`src/rtl/i2c_target_regfile.sv`:
```
// I2C target with a masked address match, an internal register file reached through an
// auto-incrementing pointer, and a host-side register port. SCL/SDA are oversampled.
module i2c_target_regfile #(
    parameter logic [6:0]  I2C_ADDR    = 7'h49,
    parameter logic [6:0]  ADDR_MASK   = 7'h00,
    parameter int unsigned NUM_REGS    = 16,
    parameter int unsigned SYNC_STAGES = 2,
    localparam int unsigned PW         = $clog2(NUM_REGS)
) (
    input  logic          clock,
    input  logic          reset,
    input  logic          SCL,
    input  logic          SDA_in,
    output logic          SDA_out,
    input  logic          reg_wr_en,
    input  logic [PW-1:0] reg_wr_addr,
    input  logic [7:0]    reg_wr_data,
    input  logic [PW-1:0] reg_rd_addr,
    output logic [7:0]    reg_rd_data,
    output logic          wr_down,
    output logic [PW-1:0] wr_down_addr,
    output logic [7:0]    wr_down_data,
    output logic          busy
);

    typedef enum logic [3:0] {
        StIdle, StAddr, StAddrAck, StPtr, StPtrAck,
        StWdata, StWdataAck, StRdata, StRdataAck, StIgnore
    } state_e;

    logic [SYNC_STAGES-1:0] scl_sync_q, sda_sync_q;
    logic                   scl_prev_q, sda_prev_q;
    logic                   scl_s, sda_s;
    logic                   scl_rise, scl_fall, start_evt, stop_evt;

    state_e        state_q, state_d;
    logic [3:0]    bit_cnt_q, bit_cnt_d;
    logic [7:0]    shift_q, shift_d;
    logic [6:0]    tx_q, tx_d;
    logic          rw_q, rw_d;
    logic [PW-1:0] ptr_q, ptr_d;
    logic          sda_out_q, sda_out_d;
    logic          busy_q, busy_d;
    logic          commit;
    logic [7:0]    byte_in;
    logic          addr_match;

    logic [7:0]    regs_q [NUM_REGS];
    logic          wr_down_q;
    logic [PW-1:0] wr_down_addr_q;
    logic [7:0]    wr_down_data_q;

    always_ff @(posedge clock or negedge reset) begin
        if (!reset) begin
            scl_sync_q <= '1;
            sda_sync_q <= '1;
            scl_prev_q <= 1'b1;
            sda_prev_q <= 1'b1;
        end else begin
            scl_sync_q <= {scl_sync_q[SYNC_STAGES-2:0], SCL};
            sda_sync_q <= {sda_sync_q[SYNC_STAGES-2:0], SDA_in};
            scl_prev_q <= scl_s;
            sda_prev_q <= sda_s;
        end
    end

    assign scl_s     = scl_sync_q[SYNC_STAGES-1];
    assign sda_s     = sda_sync_q[SYNC_STAGES-1];
    assign scl_rise  = scl_s & ~scl_prev_q;
    assign scl_fall  = ~scl_s & scl_prev_q;
    assign start_evt = scl_s & scl_prev_q & sda_prev_q & ~sda_s;
    assign stop_evt  = scl_s & scl_prev_q & ~sda_prev_q & sda_s;

    assign byte_in    = {shift_q[6:0], sda_s};
    assign addr_match = ((shift_q[7:1] ^ I2C_ADDR) & ~ADDR_MASK) == 7'd0;

    always_comb begin
        state_d   = state_q;
        bit_cnt_d = bit_cnt_q;
        shift_d   = shift_q;
        tx_d      = tx_q;
        rw_d      = rw_q;
        ptr_d     = ptr_q;
        sda_out_d = sda_out_q;
        busy_d    = busy_q;
        commit    = 1'b0;

        if (stop_evt) begin
            state_d   = StIdle;
            bit_cnt_d = 4'd0;
            sda_out_d = 1'b1;
            busy_d    = 1'b0;
        end else if (start_evt) begin
            state_d   = StAddr;
            bit_cnt_d = 4'd0;
            sda_out_d = 1'b1;
        end else begin
            unique case (state_q)
                StAddr, StPtr, StWdata: begin
                    if (scl_rise && bit_cnt_q != 4'd8) begin
                        shift_d   = byte_in;
                        bit_cnt_d = bit_cnt_q + 4'd1;
                        if (state_q == StWdata && bit_cnt_q == 4'd7) begin
                            commit = 1'b1;
                            ptr_d  = ptr_q + 1'b1;
                        end
                    end else if (scl_fall && bit_cnt_q == 4'd8) begin
                        if (state_q == StAddr) begin
                            if (addr_match) begin
                                state_d   = StAddrAck;
                                sda_out_d = 1'b0;
                                busy_d    = 1'b1;
                                rw_d      = shift_q[0];
                            end else begin
                                state_d = StIgnore;
                            end
                        end else if (state_q == StPtr) begin
                            if (32'(shift_q) < NUM_REGS) begin
                                state_d   = StPtrAck;
                                sda_out_d = 1'b0;
                                ptr_d     = shift_q[PW-1:0];
                            end else begin
                                state_d = StIgnore;
                            end
                        end else begin
                            state_d   = StWdataAck;
                            sda_out_d = 1'b0;
                        end
                    end
                end
                StAddrAck: begin
                    if (scl_fall) begin
                        bit_cnt_d = 4'd0;
                        if (rw_q) begin
                            // Byte is captured here so later host writes cannot disturb it.
                            state_d   = StRdata;
                            sda_out_d = regs_q[ptr_q][7];
                            tx_d      = regs_q[ptr_q][6:0];
                        end else begin
                            state_d   = StPtr;
                            sda_out_d = 1'b1;
                        end
                    end
                end
                StPtrAck, StWdataAck: begin
                    if (scl_fall) begin
                        state_d   = StWdata;
                        bit_cnt_d = 4'd0;
                        sda_out_d = 1'b1;
                    end
                end
                StRdata: begin
                    if (scl_fall) begin
                        if (bit_cnt_q == 4'd7) begin
                            state_d   = StRdataAck;
                            bit_cnt_d = 4'd0;
                            sda_out_d = 1'b1;
                        end else begin
                            sda_out_d = tx_q[6];
                            tx_d      = {tx_q[5:0], 1'b0};
                            bit_cnt_d = bit_cnt_q + 4'd1;
                        end
                    end
                end
                StRdataAck: begin
                    // bit_cnt_q == 1 marks a master ACK waiting for the next SCL fall.
                    if (scl_rise) begin
                        ptr_d = ptr_q + 1'b1;
                        if (sda_s) begin
                            state_d = StIgnore;
                        end else begin
                            bit_cnt_d = 4'd1;
                        end
                    end else if (scl_fall && bit_cnt_q == 4'd1) begin
                        state_d   = StRdata;
                        bit_cnt_d = 4'd0;
                        sda_out_d = regs_q[ptr_q][7];
                        tx_d      = regs_q[ptr_q][6:0];
                    end
                end
                StIdle, StIgnore: begin
                    sda_out_d = 1'b1;
                end
                default: begin
                    state_d   = StIdle;
                    sda_out_d = 1'b1;
                end
            endcase
        end
    end

    always_ff @(posedge clock or negedge reset) begin
        if (!reset) begin
            state_q   <= StIdle;
            bit_cnt_q <= 4'd0;
            shift_q   <= 8'd0;
            tx_q      <= 7'd0;
            rw_q      <= 1'b0;
            ptr_q     <= '0;
            sda_out_q <= 1'b1;
            busy_q    <= 1'b0;
        end else begin
            state_q   <= state_d;
            bit_cnt_q <= bit_cnt_d;
            shift_q   <= shift_d;
            tx_q      <= tx_d;
            rw_q      <= rw_d;
            ptr_q     <= ptr_d;
            sda_out_q <= sda_out_d;
            busy_q    <= busy_d;
        end
    end

    // The I2C commit is applied last so it wins a same-index collision with the host.
    always_ff @(posedge clock or negedge reset) begin
        if (!reset) begin
            for (int unsigned i = 0; i < NUM_REGS; i++) begin
                regs_q[i] <= 8'd0;
            end
        end else begin
            if (reg_wr_en) begin
                regs_q[reg_wr_addr] <= reg_wr_data;
            end
            if (commit) begin
                regs_q[ptr_q] <= byte_in;
            end
        end
    end

    always_ff @(posedge clock or negedge reset) begin
        if (!reset) begin
            wr_down_q      <= 1'b0;
            wr_down_addr_q <= '0;
            wr_down_data_q <= 8'd0;
        end else begin
            wr_down_q <= commit;
            if (commit) begin
                wr_down_addr_q <= ptr_q;
                wr_down_data_q <= byte_in;
            end
        end
    end

    assign SDA_out      = sda_out_q;
    assign busy         = busy_q;
    assign reg_rd_data  = regs_q[reg_rd_addr];
    assign wr_down      = wr_down_q;
    assign wr_down_addr = wr_down_addr_q;
    assign wr_down_data = wr_down_data_q;

endmodule

```
`config.mk`:
```
export PLATFORM = asap7
export DESIGN_NAME = i2c_target_regfile
export DESIGN_NICKNAME = d
export VERILOG_FILES = /design/src/rtl/i2c_target_regfile.sv
export SDC_FILE = /design/constraint.sdc
export NUM_CORES = 1
export LEC_CHECK = 0
export BUFFER_PORTS_ARGS = -buffer_cell BUFx2_ASAP7_75t_R
export CAP_MARGIN = 20
export CORE_MARGIN = 2.5
export CORE_UTILIZATION = 63
export CORNER = BC
export DETAILED_ROUTE_END_ITERATION = 16
export HOLD_SLACK_MARGIN = 10.0
export PLACE_DENSITY = 0.93
export SYNTH_ARGS = -nofsm -noshare
export SYNTH_HDL_FRONTEND = slang
export SYNTH_SLANG_ARGS = --single-unit
```
`constraint.sdc`:
```
# times in ps, capacitances in fF
create_clock -name clock -period 330 [get_ports clock]
set_clock_uncertainty 10 [all_clocks]
set_input_delay 16.5 -clock clock [delete_from_list [all_inputs] [get_ports clock]]
set_output_delay 16.5 -clock clock [all_outputs]
set_load 3 [all_outputs]
```
# --- Word level (Yosys, flattened, before mapping) ---
# Index checks and enable logic that the tools add are counted.
totals:
  ff_bits: 177
  latchBits: 0
  mem_bits_rw: 0
  rom_bits: 0
  out_inout_bits: 23
  memories: 0
classes:
  add_sub_neg: 2
  multipliers: 0
  div: 0
  order_cmp: 6
  n_eq_ne: 43
  n_shift: 0
  mux: 84
  n_bitwise: 18
  reduce_logical: 27
ops:
  columns: ["cell", "n"]
  rows:
  - ["bitwise mux 128 bit", 2]
  - ["2-to-1 mux 128 bit", 2]
  - ["2-to-1 mux 4 bit", 31]
  - ["binary-select mux 8 bit (select 4 bit)", 2]
  - ["demux 8 bit (select 4 bit)", 2]
  - ["2-to-1 mux 8 bit", 6]
  - ["2-to-1 mux 7 bit", 6]
  - ["inequality test 4 bit, second input constant", 10]
  - ["AND reduction 9 bit", 4]
  - ["2-to-1 mux 1 bit", 27]
  - ["one-hot mux 4 bit (6 select lines)", 1]
  - ["one-hot mux 7 bit (3 select lines)", 1]
  - ["equality test 4 x 3 -> 1 bit, second input constant", 5]
  - ["inequality test 5 bit, second input constant", 4]
  - ["inequality test 3 bit, second input constant", 6]
  - ["inequality test 2 bit, second input constant", 8]
  - ["one-hot mux 4 bit (4 select lines)", 1]
  - ["greater-or-equal comparator 5 bit, second input constant", 3]
  - ["inverter 4 -> 5 bit", 3]
  - ["equality test 4 bit, second input constant", 3]
  - ["AND reduction 6 bit", 2]
  - ["less-than comparator 5 x 1 -> 1 bit, second input constant", 2]
  - ["nonzero test 2 bit", 5]
  - ["adder 4 x 1 -> 4 bit, second input constant", 2]
  - ["21 further kinds", 42]

# --- Logic depth before layout (Yosys ltp) ---
# Gate-level depths: netlist of run 1.
depth:
  word_depth: 9
  depth_mapped: 10
  mapped_depth_nobuf: 7

# --- Worst setup path after synthesis of run 1 ---
# Ideal clock, no wire load.
synth_timing:
  path_kind: "flip-flop to flip-flop"
  startpoint: "reg state_q[2]"
  endpoint: "reg regs_q[120] in the netlist's numbering"
  setup_time_ps: 14.6
  arrival_time_ps: 227.6
  t_required_ps: 305.4
  setup_slack_ps: 77.7
  stages_incl_launch_ff: 9
  period_less_slack_ps: 252.3
  cell_sequence: "DFFASRHQNx1 BUFx6f OR4x1 OR4x2 INVx3 BUFx6f AND5x2 BUFx6f OA21x2"
synth_between:
  elab_chain_len: 8
  word_cells_on_any_way: 11
  cone_classes: "3 x eq/ne; 6 x mux; 2 x reduce/logical"
synth_lines:
  columns: ["item", "line", "rtl"]
  rows:
  - ["from (decl)", "36", "state_e state_q, state_d;"]
  - ["from (signal assigned)", "194", "state_q <= StIdle;"]
  - ["from (signal assigned)", "203", "state_q <= state_d;"]
  - ["equality test 4 x 3 -> 1 bit", "98, 103", null]
  - ["logical AND 1 bit", "103", "if (state_q == StWdata && bit_cnt_q == 4'd7) begin"]
  - ["2-to-1 mux 1 bit", "103", null]
  - ["2-to-1 mux 1 bit", "100", "if (scl_rise && bit_cnt_q != 4'd8) begin"]
  - ["2-to-1 mux 1 bit *", "98", "unique case (state_q)"]
  - ["2-to-1 mux 1 bit *", "93", "end else if (start_evt) begin"]
  - ["2-to-1 mux 1 bit *", "88", "if (stop_evt) begin"]
  - ["2-to-1 mux 128 bit *", "224", "if (commit) begin"]
  - ["to (signal, indexed assignment)", "222", "regs_q[reg_wr_addr] <= reg_wr_data;"]
  - ["to (signal, indexed assignment)", "225", "regs_q[ptr_q] <= byte_in;"]
  - ["to (decl)", "48", "logic [7:0] regs_q [NUM_REGS];"]
# Mark *: on every way between the ends. The rest lies on a longest branch, timed or not.
# A chain may end at the register's enable or synchronous reset.

# --- Worst setup path in the final report of run 1 ---
layout_timing:
  startpoint: "reg state_q[3]"
  endpoint: "reg regs_q[61] in the netlist's numbering"
# Same word-level chain as after synthesis.

==> metrics.md, run 1 <==
| Metric | Value |
|---|---|
| P per Cell Area | 19000 nW/µm² |
| Overflow after GRT | 0 |
| H-tree Lvls | 4 |
| Worst Path Required | 379 ps |
| TNS Setup | 0 ps |
| Die H | 22.5 µm |
| DRC | 0 |
| Slew Viols, Final | 0 |
| Total power | 3990 µW |
| Vias in the first global route | 13760 |
| Least-Margin Pin Slew | 128 ps |
| Die width | 22.5 µm |
| Detail Placement HPWL | 3.33 mm |
| Most frequent cells in the layout | NAND2x1 (322), OA21x2 (186), DFFASRHQNx1 (177), TIEHIx1 (177), OA211x2 (149) |
| CTS Root Buffer Type | BUFx4 |
| Post-synth cell types | 42 |
| Worst hold path class | input port to asynchronous set/reset pin |
| Post-Route Utilization | 0.695 |
| Worst stage delay on the critical path | 67 ps |
| Crit path arrival time | 362 ps |
| Gpl congestion | 0.631 |
| Startpoint types | flop |
| Global-route wire length before repair | 7.78 mm |
| Status | finished clean |
| Drt via density | 8.58 |
| Routed wire length | 5.25 mm |
| Area Growth Syn to Fin | 8.57% |
| Final setup fails | 0 |
| MaxCap Viol Count | 0 |
| Final Critical Period | 313 ps |
| Final hold vios | 0 |
| Crit path capture type | flop |
| Port bufs | 43 |
| Starting DRT DRC Count | 549 |
| Top cells by area, synth | DFFASRHQNx1 (35%), NAND2x1 (15%), OA21x2 (9.8%) |
| Maximum fanout along the worst path | 16 |
| Number of synthesized register bits | 177 |
| Fillers | 1331 |
| Synthesized cell area | 193 µm² |
| Final Net Count | 1757 |
| Die area | 506 µm² |
| Antenna diodes | 0 |
| Fmax achieved | 3200 MHz |
| Row cnt | 64 |
| Main synth FF type | DFFASRHQNx1 |
| Clock transition at the registers of the reported paths | 16 ps |
| DR pass1 iterations | 5 |
| RSZ-0062 raised after global routing | no |
| CTS Buffer Depth | 2 |
| Clock tree sinks | 177 |
| Lkg Pwr | 0.112 µW |
| Final period util | 0.948 |
| DR vias | 16114 |
| Yosys Warn Count | 1 |
| DRT antenna net count | 0 |
| Peak VDD IR | 7370 µV |
| Post-synthesis sequential area ratio | 0.348 |
| Total track usage | 0.121 |
| Routed WL per cell | 2.79 µm |
| CP Cell Sequence | INVx1 > OR4x1 > OR4x2 > INVx3 > AND4x1 > AOI211x1 > AO21x2 |
| CTS tree | done |
| Post-synthesis async set-or-reset flop share | 1.00 |
| Syn Area/Cell | 0.123 µm² |
| Largest net degree at the start of global routing | 73 |
| Crit-path slowest cell | AND4x1 |
| Post-synth top area cell | DFFASRHQNx1 |
| Layout cell share with drive strength beyond 1 | 0.306 |
| Core area | 301 µm² |
| Post-synth top area share | 0.348 |
| Setup CP Type | flop to flop |
| Cts bufs inserted | 17 |
| Leading cell type in the layout, fill and taps excluded | NAND2x1 |
| Clk Latency, worst-skew pair | 70 ps |
| IO Pins | 44 |
| Initial Utilization | 0.640 |
| Gate Count Post-Synth | 1572 |
| Relative slew margins | 0.601 |
==> sequential cells by signal, indices dropped and copies added (netlist names), 2 cells and up <==
signal / flops
ptr_q: 4
tx_q: 7
shift_q: 8
sda_sync_q: 2
bit_cnt_q: 4
state_q: 4
wr_down_addr: 4
wr_down_data: 8
regs_q: 128
scl_sync_q: 2
==> kinds of logic (layout without fill, tap and decap cells) <==
group / Yosys count / in the layout / synth area share
buf+inv: 302 / 303 / 0.0969
flops: 177 / 177 / 0.348
compound gates: 503 / 503 / 0.277
xor+xnor: 3 / 3 / 0.00250
simple gates: 586 / 586 / 0.275
other cells: 1 / 177 / 0.000227
==> cell usage after synthesis, drive strengths merged, types with 6 or more instances <==
cell type and count:
OAI21 12, OA21 186, INV 144, NOR2 73
OR4 20, DFFASRHQN 177, AO21 108, AND3 44
AND5 8, OR2 13, OR3 60, AO32 6
AND4 20, AND2 15, BUF 158, OA211 149
NAND2 322, OR5 7, AOI21 27
==> worst max-delay path, delay by kind of cell (launching register included) <==
family,cells,cell delay [ps]
AO/OA/AOI/OAI,2,45
AND/OR/NAND/NOR,3,144
flip-flops,1,45
buffers and inverters,2,52
==> final cells by class <==
cell class,instances,area [µm²],share of cell area
multi-input cells,1092,107,0.511
tie cells,177,7.74,0.0370
clock buffers,17,3.37,0.0161
repair buffers,127,10.7,0.0511
flip-flops and latches,177,67.1,0.320
well taps,128,3.73,0.0178
inverters,144,6.36,0.0304
clock inverters,15,3.34,0.0159
==> final timing paths <==
kind,startpoint,end,slack [ps],cells past startpoint
max,state_q[3]$_DFFE_PN0P_,regs_q[61]$_DFF_PN0_,17,7
min,reset,scl_prev_q$_DFF_PN1_,10,7
max reg2reg,state_q[3]$_DFFE_PN0P_,regs_q[61]$_DFF_PN0_,17,7
min reg2reg,scl_sync_q[0]$_DFF_PN1_,scl_sync_q[1]$_DFF_PN1_,19,1
max in group asynchronous,reset,regs_q[14]$_DFF_PN0_,173,9
min in group clock,reg_wr_data[4],regs_q[92]$_DFF_PN0_,15,5
==> repair_timing <==
action / 4_1_cts / 5_1_grt
hold buffers: 50 / 0
setup buffers: 0 / 0
hold endpoints to repair: 206 / 0
endpoints found under the setup margin: 0 / 0
==> per-stage QoR <==
step | hold slack [ps] | worst slack (ps) | instance area (µm²) | cells
after floorplan | -19.3 | 77.7 | 201 | 1748
after global placement | 7.71 | 38.5 | 199 | 1794
after detailed placement | 7.76 | 34.5 | 199 | 1794
after CTS | 11.4 | 25.8 | 209 | 1876
after global routing | 10.2 | 12.5 | 209 | 1877
final | 10.5 | 17.1 | 209 | 1877
==> metal layers <==
metal | vias to the layer above | wire length, µm | GRT usage
M5 | 21 | 245 | 0.0361
M2 | 8377 | 1290 | 0.250
M3 | 1957 | 2700 | 0.260
M6 | 4 | 16 | 0
M4 | 262 | 994 | 0.0408
M7 | - | 1 | 0
M1 | 5493 | - | -
==> power breakdown <==
group | switching, µW | total (µW) | leakage (µW) | internal (µW)
clock network | 376 | 703 | 0.00455 | 327
registers | 220 | 1170 | 0.0204 | 953
logic | 1120 | 2110 | 0.0873 | 991
No activity file was read; power rests on OpenSTA's default activity.
==> run 2: changes to the inputs <==
--- a/constraint.sdc
+++ b/constraint.sdc
@@ -4,3 +4,3 @@
 set_input_delay 16.5 -clock clock [delete_from_list [all_inputs] [get_ports clock]]
 set_output_delay 16.5 -clock clock [all_outputs]
-set_load 3 [all_outputs]
+set_load 10 [all_outputs]
==> metrics.md, run 2 (synthesis results as in run 1) <==
| Metric | Value |
|---|---|
| Hold WS | 8.98 ps (was 10.5 ps) |
| Fillers | 1343 (was 1331) |
| Worst-case reg-to-reg path depth | 7 (unchanged) |
| Routed WL per cell | 2.72 µm (was 2.79 µm) |
| DRC | 0 (unchanged) |
| Maximum fanout along the worst path | 26 (was 16) |
| Fmax achieved | 3200 MHz (about the same) |
| Drt via density | 8.51 (was 8.58) |
| Worst hold path class | input port to asynchronous set/reset pin (unchanged) |
| Detail Placement HPWL | 3.34 mm (was 3.33 mm) |
| RSZ-0062 raised after global routing | no (unchanged) |
| DR WL M3 | 2.61 mm (was 2.70 mm) |
| P per Cell Area | 19200 nW/µm² (was 19000 nW/µm²) |
| CTS Buffer Depth | 2 (unchanged) |
| Port bufs | 43 (unchanged) |
| Routed wire length | 5.10 mm (was 5.25 mm) |
| Max layer used | M6 (was M7) |
| Crit path arrival time | 359 ps (was 362 ps) |
| Core area | 301 µm² (unchanged) |
| Post-Place Worst Slack | 34.9 ps (was 34.5 ps) |
| CTS Root Buffer Type | BUFx4 (unchanged) |
| Final worst setup slack | 17.8 ps (was 17.1 ps) |
| Clock tree sinks | 177 (unchanged) |
| Leading cell type in the layout, fill and taps excluded | NAND2x1 (unchanged) |
| MaxCap Viol Count | 0 (unchanged) |
| Final period util | 0.946 (was 0.948) |
| Setup bufs post-CTS | 0 (unchanged) |
| Initial Utilization | 0.640 (unchanged) |
| Status | finished clean (unchanged) |
| Starting DRT DRC Count | 697 (was 549) |
| Register name with the most flops | regs_q (unchanged) |
| Slew Viols, Final | 0 (unchanged) |
| TNS Setup | 0 ps (unchanged) |
| Vias in the first global route | 13543 (was 13760) |
| Area Growth Syn to Fin | 7.84% (was 8.57%) |
| Peak VDD IR | 7310 µV (was 7370 µV) |
| Startpoint types | flop (unchanged) |
| Worst Path Required | 377 ps (was 379 ps) |
| Crit path capture type | flop (unchanged) |
| R2R setup slack | 18 ps (was 17 ps) |
| Antenna diodes | 0 (unchanged) |
| Clock transition at the registers of the reported paths | 16 ps (about the same) |
| Final setup fails | 0 (unchanged) |
| Row cnt | 64 (unchanged) |
| CTS tree | done (unchanged) |
| Relative slew margins | 0.340 (was 0.601) |
| Setup CP Type | flop to flop (unchanged) |
| Largest register FFs | 128 (unchanged) |
| Layout cell share with drive strength beyond 1 | 0.306 (about the same) |
| Least-Margin Pin Slew | 211 ps (was 128 ps) |
| Final Critical Period | 312 ps (was 313 ps) |
| M2 wire length | 1.29 mm (about the same) |
| Most frequent cells in the layout | NAND2x1 (322), OA21x2 (186), DFFASRHQNx1 (177), TIEHIx1 (177), OA211x2 (149) (unchanged) |
| Final hold vios | 0 (unchanged) |
| Total track usage | 0.119 (was 0.121) |
| Die H | 22.5 µm (unchanged) |
| Global-route wire length before repair | 7.61 mm (was 7.78 mm) |
| Cts bufs inserted | 17 (unchanged) |
| Die width | 22.5 µm (unchanged) |
| Lkg Pwr | 0.112 µW (about the same) |
| IO Pins | 44 (unchanged) |
| Critical R2R Capture | regs_q[64]$_DFF_PN0_ (was regs_q[61]$_DFF_PN0_) |
| Die area | 506 µm² (unchanged) |
| Reg2Reg Launch Point | state_q[3]$_DFFE_PN0P_ (unchanged) |
| Final Net Count | 1755 (was 1757) |
| Largest net degree at the start of global routing | 58 (was 73) |
| DR vias | 15962 (was 16114) |
| H-tree Lvls | 4 (unchanged) |
| DRT antenna net count | 0 (unchanged) |
| Overflow after GRT | 0 (unchanged) |
| WL M4 | 977 µm (was 994 µm) |
| DR pass1 iterations | 5 (unchanged) |
| Clk Latency, worst-skew pair | 68 ps (was 70 ps) |
| Gpl congestion | 0.621 (was 0.631) |
## run 2: changes by cell type in the layout (fill, tap and decap cells not counted), sizes merged
cell / before / now
CKINVDC: 8 / 4
INV: 151 / 152
BUF: 144 / 145
## run 2: report_power, final
group	switching [µW]	internal [µW]
combinational	1130	988
clock	344	353
sequential	227	954
total	1710	2300
## run 2: how the worst max path moves through the flow
stage | to | slack [ps] | from | cells past startpoint
after global routing | regs_q[59]$_DFF_PN0_ | 16 | state_q[3]$_DFFE_PN0P_ | 6
after CTS | regs_q[60]$_DFF_PN0_ | 32 | state_q[3]$_DFFE_PN0P_ | 6
after floorplan | regs_q[120]$_DFF_PN0_ | 78 | state_q[2]$_DFFE_PN0P_ | 8
after global placement | regs_q[60]$_DFF_PN0_ | 38 | state_q[3]$_DFFE_PN0P_ | 6
final | regs_q[64]$_DFF_PN0_ | 18 | state_q[3]$_DFFE_PN0P_ | 7
after detailed placement | regs_q[60]$_DFF_PN0_ | 35 | state_q[3]$_DFFE_PN0P_ | 6
## run 2: repair_timing
action                                 in CTS  in global routing
hold buffers                               50                  0
endpoints found under the hold margin     191                  0
resized for setup                           0                  0
## run 2: cell type report
class                   count  area (µm²)  share of cell area
multi-input cells        1092         107               0.515
flip-flops and latches    177        67.1               0.323
repair buffers            125        10.1              0.0487
tie cells                 177        7.74              0.0372
inverters                 144        6.36              0.0306
clock buffers              20        3.89              0.0187
well taps                 128        3.73              0.0179
clock inverters            12        1.98             0.00954
## run 2: layer usage
metal,track usage,vias to the layer above
M7,0,-
M6,0,0
M5,0.0344,6
M4,0.0431,208
M3,0.254,1862
M2,0.244,8397
M1,-,5489
## run 2: critical path, stage by stage, from the launching register on
cell,delay (ps)
DFFASRHQNx1,43
INVx1,28
OR4x1,35
OR4x2,42
INVx3,22
BUFx3,39
AND3x1,53
AOI21x1,12
## run 2: per-stage QoR
step / instances / total power (µW) / util / instance area (µm²)
detailed placement: 1793 / 3250 / 0.658 / 198
global placement: 1793 / 3220 / 0.658 / 198
floorplan: 1748 / 2990 / - / 201
global route: 1875 / 4070 / 0.690 / 208
CTS: 1875 / 3950 / 0.690 / 208
finish: 1875 / 4000 / 0.690 / 208
==> run 3: changes to the inputs <==
Settings changed: CORE_ASPECT_RATIO set to 2.
==> metrics.md, run 3 (synthesis results as in run 1) <==
| Metric | Value |
|---|---|
| Final hold vios | 0 (unchanged) |
| Final Net Count | 1755 (unchanged) |
| Setup CP Type | flop to flop (unchanged) |
| Global-route wire length before repair | 7.96 mm (was 7.61 mm) |
| Final setup fails | 0 (unchanged) |
| P per Cell Area | 20300 nW/µm² (was 19200 nW/µm²) |
| Initial Utilization | 0.645 (was 0.640) |
| Routed WL per cell | 2.79 µm (was 2.72 µm) |
| Hold WS | 11.2 ps (was 8.98 ps) |
| CTS Root Buffer Type | BUFx8 (was BUFx4) |
| Maximum fanout along the worst path | 21 (was 26) |
| H-tree Lvls | 4 (unchanged) |
| Drt via density | 8.28 (was 8.51) |
| Register name with the most flops | regs_q (unchanged) |
| Vias in the first global route | 13903 (was 13543) |
| CTS tree | done (unchanged) |
| Die H | 29.7 µm (was 22.5 µm) |
| MaxCap Viol Count | 0 (unchanged) |
| Largest register FFs | 128 (unchanged) |
| Starting DRT DRC Count | 645 (was 697) |
| Port bufs | 43 (unchanged) |
| RSZ-0062 raised after global routing | no (unchanged) |
| Lkg Pwr | 0.114 µW (was 0.112 µW) |
| Total track usage | 0.123 (was 0.119) |
| DRC | 0 (unchanged) |
| IO Pins | 44 (unchanged) |
| Overflow after GRT | 0 (unchanged) |
| Worst hold path class | input port to flop (was input port to asynchronous set/reset pin) |
| Detail Placement HPWL | 3.73 mm (was 3.34 mm) |
| Gpl congestion | 0.676 (was 0.621) |
| CTS Buffer Depth | 2 (unchanged) |
| Most frequent cells in the layout | NAND2x1 (322), OA21x2 (186), DFFASRHQNx1 (177), TIEHIx1 (177), OA211x2 (149) (unchanged) |
| DRT antenna net count | 0 (unchanged) |
| Fmax achieved | 3220 MHz (was 3200 MHz) |
| Worst Path Required | 365 ps (was 377 ps) |
| Crit path capture type | flop (unchanged) |
| Worst hold stages | 4 |
| Die area | 517 µm² (was 506 µm²) |
| Core area | 299 µm² (was 301 µm²) |
| TNS Setup | 0 ps (unchanged) |
| Clock transition at the registers of the reported paths | 13 ps (was 16 ps) |
| Peak VDD IR | 6980 µV (was 7310 µV) |
| Worst-case reg-to-reg path depth | 5 (was 7) |
| Hold path endpoint | regs_q[94]$_DFF_PN0_ |
| Post-Route Utilization | 0.706 (was 0.690) |
| Critical hold path startpoint | reg_wr_data[6] |
| Leading cell type in the layout, fill and taps excluded | NAND2x1 (unchanged) |
| Startpoint types | flop (unchanged) |
| Least-Margin Pin Slew | 252 ps (was 211 ps) |
| Largest net degree at the start of global routing | 64 (was 58) |
| R2R setup slack | 20 ps (was 18 ps) |
| Relative slew margins | 0.212 (was 0.340) |
| Reg2Reg Launch Point | state_q[2]$_DFFE_PN0P_ (was state_q[3]$_DFFE_PN0P_) |
| Clk Latency, worst-skew pair | 64 ps (was 68 ps) |
| Critical R2R Capture | regs_q[28]$_DFF_PN0_ (was regs_q[64]$_DFF_PN0_) |
| Post-DP Area | 201 µm² (was 198 µm²) |
| Die width | 17.4 µm (was 22.5 µm) |
| Final period util | 0.941 (was 0.946) |
| Cts bufs inserted | 17 (unchanged) |
| Post-route cell area | 211 µm² (was 208 µm²) |
| DR pass1 iterations | 4 (was 5) |
| Routed wire length | 5.38 mm (was 5.10 mm) |
| Slew Viols, Final | 0 (unchanged) |
| Clock tree sinks | 177 (unchanged) |
| Final Critical Period | 310 ps (was 312 ps) |
| Layout cell share with drive strength beyond 1 | 0.306 (unchanged) |
| Status | finished clean (unchanged) |
| Row cnt | 90 (was 64) |
| DR vias | 15961 (was 15962) |
| Total power | 4280 µW (was 4000 µW) |
| Crit path arrival time | 346 ps (was 359 ps) |
| Antenna diodes | 0 (unchanged) |
| Area Growth Syn to Fin | 9.50% (was 7.84%) |
==> run 3: changes by cell type in the layout (fill, tap and decap cells not counted), moves of 3 or more <==
cell / change
BUFx10: -16
INVx5: +3
BUFx2: -6
BUFx3: +11
BUFx16f: +16
INVx3: -4
BUFx12: +4
==> run 3: how the worst max path moves through the flow <==
stage / startpoint / end / cells after the start
floorplan: state_q[2]$_DFFE_PN0P_ / regs_q[120]$_DFF_PN0_ / 8
global placement: state_q[0]$_DFFE_PN0P_ / regs_q[92]$_DFF_PN0_ / 5
detailed placement: state_q[0]$_DFFE_PN0P_ / regs_q[24]$_DFF_PN0_ / 5
CTS: state_q[0]$_DFFE_PN0P_ / regs_q[28]$_DFF_PN0_ / 5
global route: state_q[0]$_DFFE_PN0P_ / regs_q[28]$_DFF_PN0_ / 5
finish: state_q[2]$_DFFE_PN0P_ / regs_q[28]$_DFF_PN0_ / 5
==> run 3: stage by stage <==
step | instances | setup WS (ps)
after global placement | 1854 | 39.0
after CTS | 1927 | 27.5
after global routing | 1927 | 16.6
after detailed placement | 1854 | 33.8
final | 1927 | 19.6
after floorplan | 1748 | 77.7
==> run 3: report_power, final <==
part | switching, µW | internal (µW) | leakage [µW] | total, µW
Clock | 367 | 585 | 0.00713 | 952
Sequential | 229 | 956 | 0.0204 | 1190
Combinational | 1150 | 991 | 0.0868 | 2140
==> run 3: repair_timing <==
action	CTS	global route
endpoints found under the hold margin	187	0
setup buffers	0	0
setup endpoints to repair	0	0
resized for setup	0	0
hold buffers	41	0
==> run 3: critical path: stages, from the launching register on <==
cell	delay [ps]
DFFASRHQNx1	68
OR4x1	36
OR4x2	42
INVx3	26
AND4x1	68
OA21x2	30
==> run 3: final cells by class <==
type	count	area, µm²
clock buffers	25	6.63
clock inverters	7	0.919
fillers	1367	88.0
inverters	144	6.36
multi-input cells	1092	107
flip-flops and latches	177	67.1
well taps	180	5.25
tie cells	177	7.74
repair buffers	125	10.1
==> run 3: routing by layer <==
metal	vias to the layer above	wire length, µm	GRT usage
M3	1756	2890	0.276
M2	8427	1230	0.225
M5	16	400	0.0626
M1	5489	-	-
M6	2	10	0
M4	271	839	0.0344
M7	-	5	0
